===== config.mk =====
export PLATFORM = asap7
export DESIGN_NAME = trap_entry_ctrl_flat
export DESIGN_NICKNAME = d
export VERILOG_FILES = /design/src/rtl/trap_entry_if.sv /design/src/rtl/trap_entry_ctrl.sv /design/src/flat_wrapper.sv
export SDC_FILE = /design/constraint.sdc
export NUM_CORES = 1
export LEC_CHECK = 0
export ABC_CLOCK_PERIOD_IN_PS = 660
export BUFFER_PORTS_ARGS = -buffer_cell BUFx3_ASAP7_75t_R
export CAP_MARGIN = 10
export CORE_MARGIN = 1.5
export CORE_UTILIZATION = 46
export CORNER = WC
export CTS_CLUSTER_DIAMETER = 15
export DETAILED_ROUTE_END_ITERATION = 12
export HOLD_SLACK_MARGIN = 5.0
export PLACE_DENSITY = 0.78
export SLEW_MARGIN = 15
export SYNTH_ARGS = -nofsm -noshare
export SYNTH_HDL_FRONTEND = slang
export SYNTH_SLANG_ARGS = --single-unit

===== constraint.sdc =====
# times in ps, capacitances in fF
create_clock -name clk -period 660 [get_ports clk]
set_clock_uncertainty 15 [all_clocks]
set_input_delay 99 -clock clk [delete_from_list [all_inputs] [get_ports clk]]
set_output_delay 99 -clock clk [all_outputs]
set_load 5 [all_outputs]

===== src/rtl/trap_entry_if.sv =====
// Trap-entry handshake bundle: exception request/ack, pipeline flush and fetch redirect.
// master = trap controller, slave = decode/execute and fetch side.
interface trap_entry_if;
  logic        exc_valid;
  logic [3:0]  exc_cause;
  logic [31:0] exc_tval;
  logic [31:0] trap_pc;
  logic        exc_ack;
  logic        flush_req;
  logic        flush_ack;
  logic        redirect_valid;
  logic        redirect_ready;
  logic [31:0] redirect_pc;

  modport master (
    input  exc_valid, exc_cause, exc_tval, trap_pc, flush_ack, redirect_ready,
    output exc_ack, flush_req, redirect_valid, redirect_pc
  );

  modport slave (
    output exc_valid, exc_cause, exc_tval, trap_pc, flush_ack, redirect_ready,
    input  exc_ack, flush_req, redirect_valid, redirect_pc
  );
endinterface


===== src/rtl/trap_entry_ctrl.sv =====
// Machine trap-state owner: arbitrates exceptions/interrupts/MRET, updates mepc/mcause/mtval/mstatus,
// then sequences pipeline flush and fetch redirect.
module trap_entry_ctrl #(
  parameter logic [31:0] RESET_PC    = 32'h0000_0000,
  parameter bit          VECTORED_EN = 1'b1
) (
  input  logic              clk,
  input  logic              rst_n,
  trap_entry_if.master      bus,
  input  logic              irq_sample,
  input  logic              irq_meip,
  input  logic              irq_msip,
  input  logic              irq_mtip,
  input  logic [2:0]        irq_en,
  input  logic [31:0]       mtvec,
  input  logic              mret_pulse,
  input  logic              csr_mstatus_we,
  input  logic [3:0]        csr_mstatus_wdata,
  output logic [1:0]        priv,
  output logic              mstatus_mie,
  output logic              mstatus_mpie,
  output logic [1:0]        mstatus_mpp,
  output logic [31:0]       mepc,
  output logic [31:0]       mtval,
  output logic [31:0]       mcause,
  output logic              busy
);

  localparam logic [1:0] PRIV_U = 2'b00;
  localparam logic [1:0] PRIV_M = 2'b11;

  typedef enum logic [1:0] {IDLE, FLUSH, REDIRECT} state_t;

  state_t      state_q, state_d;
  logic [1:0]  priv_q, mpp_q;
  logic        mie_q, mpie_q;
  logic [31:0] mepc_q, mcause_q, mtval_q, redirect_pc_q;
  logic        exc_ack_q;

  logic        idle;
  logic        irq_ok;
  logic [2:0]  irq_pend;
  logic        irq_any;
  logic [3:0]  irq_code;
  logic        take_exc, take_irq, take_trap, take_mret;
  logic [3:0]  trap_code;

  // Only U and M exist, so any other MPP encoding collapses to U.
  function automatic logic [1:0] legal_mpp(input logic [1:0] mpp_in);
    return (mpp_in == PRIV_M) ? PRIV_M : PRIV_U;
  endfunction

  function automatic logic [31:0] trap_target(input logic [31:0] tvec, input logic is_irq,
                                              input logic [3:0] code);
    logic [31:0] base;
    base = {tvec[31:2], 2'b00};
    if (VECTORED_EN && (tvec[1:0] == 2'b01) && is_irq)
      return base + {26'b0, code, 2'b00};
    return base;
  endfunction

  // Arbitration: exception, then enabled interrupt, then MRET; only evaluated in IDLE.
  always_comb begin
    idle      = (state_q == IDLE);
    irq_ok    = irq_sample && ((priv_q != PRIV_M) || mie_q);
    irq_pend  = {irq_meip & irq_en[2], irq_msip & irq_en[1], irq_mtip & irq_en[0]};
    irq_any   = |irq_pend;
    irq_code  = 4'd7;
    if (irq_pend[2])      irq_code = 4'd11;
    else if (irq_pend[1]) irq_code = 4'd3;
    take_exc  = idle && bus.exc_valid;
    take_irq  = idle && !bus.exc_valid && irq_ok && irq_any;
    take_trap = take_exc || take_irq;
    take_mret = idle && !take_trap && mret_pulse;
    trap_code = take_exc ? bus.exc_cause : irq_code;
  end

  always_comb begin
    state_d = state_q;
    case (state_q)
      IDLE: begin
        if (take_trap)      state_d = FLUSH;
        else if (take_mret) state_d = REDIRECT;
      end
      FLUSH:    if (bus.flush_ack)      state_d = REDIRECT;
      REDIRECT: if (bus.redirect_ready) state_d = IDLE;
      default:  state_d = IDLE;
    endcase
  end

  always_ff @(posedge clk or negedge rst_n) begin
    if (!rst_n) state_q <= IDLE;
    else        state_q <= state_d;
  end

  // Architectural trap state; trap/MRET updates take precedence over a same-cycle CSR write.
  always_ff @(posedge clk or negedge rst_n) begin
    if (!rst_n) begin
      priv_q        <= PRIV_M;
      mie_q         <= 1'b0;
      mpie_q        <= 1'b0;
      mpp_q         <= PRIV_M;
      mepc_q        <= RESET_PC;
      mcause_q      <= 32'h0;
      mtval_q       <= 32'h0;
      redirect_pc_q <= 32'h0;
      exc_ack_q     <= 1'b0;
    end else begin
      exc_ack_q <= take_exc;
      if (take_trap) begin
        mepc_q        <= bus.trap_pc & ~32'h3;
        mcause_q      <= {take_irq, 27'b0, trap_code};
        mtval_q       <= take_exc ? bus.exc_tval : 32'h0;
        mpie_q        <= mie_q;
        mie_q         <= 1'b0;
        mpp_q         <= priv_q;
        priv_q        <= PRIV_M;
        redirect_pc_q <= trap_target(mtvec, take_irq, trap_code);
      end else if (take_mret) begin
        mie_q         <= mpie_q;
        mpie_q        <= 1'b1;
        priv_q        <= mpp_q;
        mpp_q         <= PRIV_U;
        redirect_pc_q <= mepc_q;
      end else if (idle && csr_mstatus_we) begin
        mie_q  <= csr_mstatus_wdata[0];
        mpie_q <= csr_mstatus_wdata[1];
        mpp_q  <= legal_mpp(csr_mstatus_wdata[3:2]);
      end
    end
  end

  always_comb begin
    bus.flush_req      = (state_q == FLUSH);
    bus.redirect_valid = (state_q == REDIRECT);
    bus.redirect_pc    = redirect_pc_q;
    bus.exc_ack        = exc_ack_q;
    busy               = (state_q != IDLE);
    priv               = priv_q;
    mstatus_mie        = mie_q;
    mstatus_mpie       = mpie_q;
    mstatus_mpp        = mpp_q;
    mepc               = mepc_q;
    mtval              = mtval_q;
    mcause             = mcause_q;
  end

endmodule

===== src/flat_wrapper.sv =====
// flat-port wrapper written by rule: the top's interface ports become plain ports
module trap_entry_ctrl_flat 
#(
  parameter logic [31:0] RESET_PC    = 32'h0000_0000,
  parameter bit          VECTORED_EN = 1'b1
)
  (clk, rst_n, irq_sample, irq_meip, irq_msip, irq_mtip, irq_en, mtvec, mret_pulse, csr_mstatus_we, csr_mstatus_wdata, priv, mstatus_mie, mstatus_mpie, mstatus_mpp, mepc, mtval, mcause, busy, bus_exc_valid, bus_exc_cause, bus_exc_tval, bus_trap_pc, bus_flush_ack, bus_redirect_ready, bus_exc_ack, bus_flush_req, bus_redirect_valid, bus_redirect_pc);
  trap_entry_if bus_i ();
  input  logic clk;
  input  logic rst_n;
  input  logic irq_sample;
  input  logic irq_meip;
  input  logic irq_msip;
  input  logic irq_mtip;
  input  logic [2:0] irq_en;
  input  logic [31:0] mtvec;
  input  logic mret_pulse;
  input  logic csr_mstatus_we;
  input  logic [3:0] csr_mstatus_wdata;
  output logic [1:0] priv;
  output logic mstatus_mie;
  output logic mstatus_mpie;
  output logic [1:0] mstatus_mpp;
  output logic [31:0] mepc;
  output logic [31:0] mtval;
  output logic [31:0] mcause;
  output logic busy;
  input wire logic [$bits(bus_i.exc_valid)-1:0] bus_exc_valid;
  input wire logic [$bits(bus_i.exc_cause)-1:0] bus_exc_cause;
  input wire logic [$bits(bus_i.exc_tval)-1:0] bus_exc_tval;
  input wire logic [$bits(bus_i.trap_pc)-1:0] bus_trap_pc;
  input wire logic [$bits(bus_i.flush_ack)-1:0] bus_flush_ack;
  input wire logic [$bits(bus_i.redirect_ready)-1:0] bus_redirect_ready;
  output wire logic [$bits(bus_i.exc_ack)-1:0] bus_exc_ack;
  output wire logic [$bits(bus_i.flush_req)-1:0] bus_flush_req;
  output wire logic [$bits(bus_i.redirect_valid)-1:0] bus_redirect_valid;
  output wire logic [$bits(bus_i.redirect_pc)-1:0] bus_redirect_pc;
  assign bus_i.exc_valid = bus_exc_valid;
  assign bus_i.exc_cause = bus_exc_cause;
  assign bus_i.exc_tval = bus_exc_tval;
  assign bus_i.trap_pc = bus_trap_pc;
  assign bus_i.flush_ack = bus_flush_ack;
  assign bus_i.redirect_ready = bus_redirect_ready;
  assign bus_exc_ack = bus_i.exc_ack;
  assign bus_flush_req = bus_i.flush_req;
  assign bus_redirect_valid = bus_i.redirect_valid;
  assign bus_redirect_pc = bus_i.redirect_pc;
  trap_entry_ctrl #(.RESET_PC(RESET_PC), .VECTORED_EN(VECTORED_EN)) u_core (.clk(clk), .rst_n(rst_n), .bus(bus_i), .irq_sample(irq_sample), .irq_meip(irq_meip), .irq_msip(irq_msip), .irq_mtip(irq_mtip), .irq_en(irq_en), .mtvec(mtvec), .mret_pulse(mret_pulse), .csr_mstatus_we(csr_mstatus_we), .csr_mstatus_wdata(csr_mstatus_wdata), .priv(priv), .mstatus_mie(mstatus_mie), .mstatus_mpie(mstatus_mpie), .mstatus_mpp(mstatus_mpp), .mepc(mepc), .mtval(mtval), .mcause(mcause), .busy(busy));
endmodule

==> flow_summary.yaml, run 1 <==
placed_design:
  gp_congestion: 0.557
  dpl_cell_area_sq_um: 111
  pre_cts_ws_ps: 48.7
  hpwl_microns: 1750
  numPortBuffers: 222
floorplanning:
  io_pins: 256
  die_area_sq_um: 282
  dieWidth_microns: 16.8
  start_util: 0.471
  rows: 50
  dieHeight_microns: 16.8
  core_sq_um: 186
timing:
  layout_setup_ws_ps: 68.3
  hold_viol: 0
  finalWorstPathRequiredPeriod_ps: 592
  final-setup-viol-count: 0
  rsz0062_at_grt: "no"
  relSlewSlack: 0.345
  report.final.slew_viol_count: 0
  tightest_slew_ps: 210
  fin_crit_sh: 0.897
  tns_ps: 0
  fmax_mhz: 1690
setup_path:
  crit_type: "flip-flop to flip-flop"
  worstSetupEndpointType: "flip-flop"
  worstPathRequired_ps: 715
  reg2reg_from: "u_core.state_q[0]"
  arrival_ps: 647
  rr_worst_depth: 9
  start_kind: "flip-flop"
  r2r_end: "u_core.bus.redirect_pc[31]"
  crit_fanout: 11
  r2r_setup_slack_ps: 68
global_routing:
  grt_pass1_wl_microns: 3510
  grt_pass1_vias: 6639
  overflow: 0
  grt_max_degree: 107
  grt_util_all_layers: 0.0969
clocking:
  clock-sinks: 106
  numCtsBuffers: 9
  path_clk_slew_ps: 42
  clk_latency_ps: 98
  post_cts_resized: 0
  root_buffer: "BUFx4"
  cts_tree: "done"
  htreeDepth: 3
  cts_buffer_depth: 2
yosys:
  ys.flop_type: "DFFASRHQNx1"
  synth-seq-cells: 106
  async_flop_share: 1.00
  avgSynthCellArea_sq_um: 0.137
  yosys_warnings: 1
  synth.yosys.seq_area_share: 0.459
  ys_types: 38
  postSynthCellCount: 639
  synth_area_sq_um: 87.5
finish:
  area_growth_pct: 34.8
  post-route-cell-area_sq_um: 118
  layout-drive-gt1-share: 0.385
  diodes: 0
  layout_common_cells: "BUFx3, INVx1, DFFASRHQNx1, TIEHIx1, AO21x1"
  fin_nets: 1134
  filler_cell_count: 975
  final_common_cell: "BUFx3"
power_and_ir_drop:
  p_per_area_nw_per_um2: 8110
  leakage_nw: 1160
  vdd_drop_max_mv: 2.58
min_path:
  hold_depth: 3
  hp-class: "input pin to flip-flop"
  worstHoldEndpoint: "u_core.state_q[1]"
  holdCritStartpoint: "bus_redirect_ready"
drt:
  via_count: 7362
  drc_errors: 0
  drt_iter0_markers: 195
  avgRoutedWirePerCell_microns: 2.10
  ant_nets: 0
  finalWirelength_microns: 2350
  first_pass_iters: 4
  drt-vias-per-instance: 6.59
run_status:
  outcome: "finished, final reports clean"
flow_run:
  cap_violations: 0
registers in the layout (all words and copies together), names as in the netlist:
name / cells
u_core.bus.exc_ack: 1
u_core.bus.redirect_pc: 30
u_core.mcause: 5
u_core.mepc: 30
u_core.mstatus_mie: 1
u_core.mstatus_mpie: 1
u_core.mstatus_mpp: 2
u_core.mtval: 32
u_core.priv: 2
u_core.state_q: 2
cells in the mapped netlist (all sizes together) (2+ instances only):
cell type  number  area share
DFFASRHQN     106        0.46
XOR2           21       0.038
INV           118       0.059
BUF            69       0.064
OR2             3      0.0030
AND2           10       0.011
NOR2           34       0.034
AND4           26       0.030
OA21           13       0.015
AO32            2      0.0027
OR3             4      0.0040
XNOR2           6       0.011
OAI22          23       0.038
NAND2          14       0.015
NAND3           3      0.0055
AO22            2      0.0030
AOI211          4      0.0080
AND3           49       0.049
OA211           5      0.0067
AO221           8       0.013
AO21           99        0.10
AND5           10       0.013
worst max-delay path by stage:
stage / from / end / cells after the start
floorplan: u_core.state_q[0] / u_core.bus.redirect_pc[26] / 14
global placement: irq_meip / u_core.mstatus_mie / 8
detailed placement: irq_meip / u_core.mstatus_mie / 8
CTS: u_core.priv[0] / u_core.mstatus_mie / 6
global route: u_core.state_q[0] / u_core.bus.redirect_pc[31] / 9
finish: u_core.state_q[0] / u_core.bus.redirect_pc[31] / 9
area by class of cell:
class	instances	area, sq um	area share
Multi-Input combinational cell	344	36.5	0.310
Timing Repair Buffer	299	25.9	0.220
Clock inverter	4	0.379	0.00321
Clock buffer	9	0.919	0.00778
Tap cell	100	2.92	0.0247
Tie cell	137	5.99	0.0508
Inverter	118	5.18	0.0439
Sequential cell	106	40.2	0.341
metal layers:
| metal | GRT usage | routed length, microns |
|---|---|---|
| M3 | 0.176 | 1050 |
| M2 | 0.212 | 817 |
| M4 | 0.0537 | 340 |
| M5 | 0.0381 | 143 |
| M6 | 0 | 0 |
| M7 | 0 | 0 |
what timing repair did:
action | in CTS | in global routing
setup buffers | 0 | 0
hold buffers | 48 | 15
endpoints found under the hold margin | 51 | 15
report_power, final:
part / leakage [nW] / switching (mW) / internal (mW)
registers: 248 / 0.0487 / 0.254
clock network: 21.2 / 0.0493 / 0.0223
logic: 889 / 0.328 / 0.254
total: 1160 / 0.426 / 0.530
worst max-delay path, stage by stage (launching register included):
cell and delay [ps]:
DFFASRHQNx1 107, NAND3x1 72, OR2x2 61, FAx1 41, INVx1 21, OA21x2 40, OA211x2 69, AND4x1 63
XOR2x2 37, AO221x1 35
per-stage QoR:
step / hold WS (ps) / util / total power, mW / instances
floorplan: 41.2 / - / 0.724 / 774
global placement: 69.2 / 0.599 / 0.873 / 1039
global route: 6.12 / 0.635 / 0.990 / 1117
finish: 12.1 / 0.635 / 0.957 / 1117
detailed placement: 72.7 / 0.599 / 0.878 / 1039
CTS: 5.14 / 0.625 / 0.951 / 1100
logic make-up (layout without fill, tap and decap cells):
kind of cell / Yosys count / after routing / share of synthesized area
adders and majority gates: 2 / 2 / 0.00383
AOI/OAI and AO/OA: 162 / 162 / 0.200
xor gates and xnor gates: 27 / 27 / 0.0495
and+or+nand+nor: 153 / 153 / 0.164
DFF: 106 / 106 / 0.459
buffers and inverters: 187 / 430 / 0.123
other: 2 / 137 / 0.00100
Note: power is estimated with default switching activity, not from simulation.
==> run 2, diff against run 1 <==
--- a/config.mk
+++ b/config.mk
@@ -8,14 +8,17 @@
 export ABC_CLOCK_PERIOD_IN_PS = 660
 export BUFFER_PORTS_ARGS = -buffer_cell BUFx3_ASAP7_75t_R
 export CAP_MARGIN = 10
+export CELL_PAD_IN_SITES_DETAIL_PLACEMENT = 1
+export CELL_PAD_IN_SITES_GLOBAL_PLACEMENT = 2
 export CORE_MARGIN = 1.5
-export CORE_UTILIZATION = 46
+export CORE_UTILIZATION = 29
 export CORNER = WC
 export CTS_CLUSTER_DIAMETER = 15
 export DETAILED_ROUTE_END_ITERATION = 12
 export HOLD_SLACK_MARGIN = 5.0
-export PLACE_DENSITY = 0.78
+export PLACE_DENSITY_LB_ADDON = 0.1
 export SLEW_MARGIN = 15
 export SYNTH_ARGS = -nofsm -noshare
 export SYNTH_HDL_FRONTEND = slang
 export SYNTH_SLANG_ARGS = --single-unit
+export TNS_END_PERCENT = 20
==> flow_summary.yaml, run 2 (synthesized netlist as in run 1, its figures left out) <==
finish:
  final_common_cell: "BUFx3"
  post-route-cell-area_sq_um: 119
  area_growth_pct: 36.3
  fin_nets: 1138
  filler_cell_count: 1956
  layout-drive-gt1-share: 0.390
  post-route-util: 0.405
  fin_cells: 1150
  diodes: 0
  layout_common_cells: "BUFx3, INVx1, DFFASRHQNx1, TIEHIx1, AO21x1"
  largest_reg_flops: 32
placed_design:
  numPortBuffers: 222
  dpl_cell_area_sq_um: 112
  dp.cells: 1067
  gp_congestion: 0.541
  hpwl_microns: 2010
timing:
  fmax_mhz: 1630
  hold_viol: 0
  tightest_slew_ps: 229
  relSlewSlack: 0.286
  final-setup-viol-count: 0
  rsz0062_at_grt: "no"
  finalWorstPathRequiredPeriod_ps: 613
  report.final.slew_viol_count: 0
  fin_crit_sh: 0.929
  tns_ps: 0
power_and_ir_drop:
  p_per_area_nw_per_um2: 8100
  swShare: 0.452
  p_seq_frac: 0.312
  leakage_nw: 1150
  cellInternalPower_mw: 0.529
  pwr-share-comb: 0.598
  clkPwrFrac: 0.089
  p_sw_mw: 0.437
  vdd_drop_max_mv: 2.23
flow_run:
  cap_violations: 0
clocking:
  post_cts_resized: 0
  path_clk_slew_ps: 59
  root_buffer: "BUFx4"
  clk_latency_ps: 104
  cts_tree: "done"
  holdBufCountCts: 66
  htreeDepth: 3
  numCtsBuffers: 9
  clock-sinks: 106
  cts_setup_buffers: 0
  cts_buffer_depth: 2
floorplanning:
  start_util: 0.297
  dieWidth_microns: 20.4
  die_area_sq_um: 415
  dieHeight_microns: 20.4
  rows: 63
  io_pins: 256
  core_sq_um: 295
run_status:
  outcome: "finished, final reports clean"
global_routing:
  grt_pass1_wl_microns: 3940
  overflow: 0
  grt_pass1_vias: 7051
  grt_util_all_layers: 0.0763
  grt_max_degree: 56
setup_path:
  crit_start: "u_core.state_q[1]"
  r2r_setup_slack_ps: 47
  start_kind: "flip-flop"
  arrival_ps: 671
  crit_fanout: 40
  worstSetupEndpointType: "flip-flop"
  reg2reg_from: "u_core.state_q[1]"
  crit_type: "flip-flop to flip-flop"
  rr_worst_depth: 7
  r2r_end: "u_core.bus.redirect_pc[2]"
  crit_end: "u_core.bus.redirect_pc[2]"
  worstPathRequired_ps: 719
drt:
  wl_m2_microns: 1040
  via_count: 7224
  finalWirelength_microns: 2650
  first_pass_iters: 4
  drc_errors: 0
  ant_nets: 0
  avgRoutedWirePerCell_microns: 2.31
  wl_m4_microns: 279
  wl_m3_microns: 1170
  drt-vias-per-instance: 6.28
  drt_iter0_markers: 158
min_path:
  hp-class: "input pin to flip-flop"
run 2: power by group through the flow:
stage               Combinational (mW)  Sequential, mW  Clock, mW
finish                           0.579           0.302     0.0863
CTS                              0.587           0.303     0.0894
floorplan                        0.423           0.301          0
detailed placement               0.579           0.308          0
global route                     0.608           0.308     0.0927
global placement                 0.578           0.308          0
run 2: critical path: stages, from the launching register on:
cell and delay [ps]:
DFFASRHQNx1 104, BUFx2 59, AND4x1 91, AO33x2 70, BUFx6f 58, BUFx2 100, AO22x1 59, AO21x1 25
run 2: how the worst min path moves through the flow:
stage                                    startpoint  slack [ps]                        end  depth (start not counted)
final                              bus_exc_tval[18]          21           u_core.mtval[18]                          3
after global routing               bus_exc_tval[21]          12           u_core.mtval[21]                          3
after CTS                          bus_exc_tval[18]          17           u_core.mtval[18]                          3
after detailed placement  u_core.bus.redirect_pc[3]          70  u_core.bus.redirect_pc[3]                          1
after global placement    u_core.bus.redirect_pc[3]          69  u_core.bus.redirect_pc[3]                          1
after floorplan                               rst_n          41      u_core.mstatus_mpp[0]                          0
run 2: per-stage QoR:
step | power, mW | hold WS [ps] | worst slack (ps)
floorplan | 0.724 | 41.2 | 1.94
global placement | 0.886 | 69.4 | 40.0
detailed placement | 0.887 | 69.8 | 38.4
finish | 0.967 | 21.4 | 47.1
global route | 1.01 | 12.0 | 20.1
CTS | 0.980 | 17.3 | 44.9
run 2: area by class of cell:
type                    count  area, sq um  share of cell area
tie cells                 137         5.99              0.0502
flip-flops and latches    106         40.2               0.337
repair buffers            303         25.6               0.215
inverters                 118         5.18              0.0434
multi-input cells         344         36.5               0.306
clock buffers               9        0.919             0.00770
well taps                 126         3.67              0.0308
clock inverters             7         1.22              0.0103
run 2: routing by layer:
| metal | vias up | share of wire | global-route usage |
|---|---|---|---|
| M2 | 3969 | 0.39 | 0.164 |
| M1 | 2717 | - | - |
| M6 | 0 | 0 | 0 |
| M4 | 144 | 0.11 | 0.0413 |
| M5 | 0 | 0.062 | 0.0295 |
| M7 | - | 0 | 0 |
| M3 | 394 | 0.44 | 0.141 |
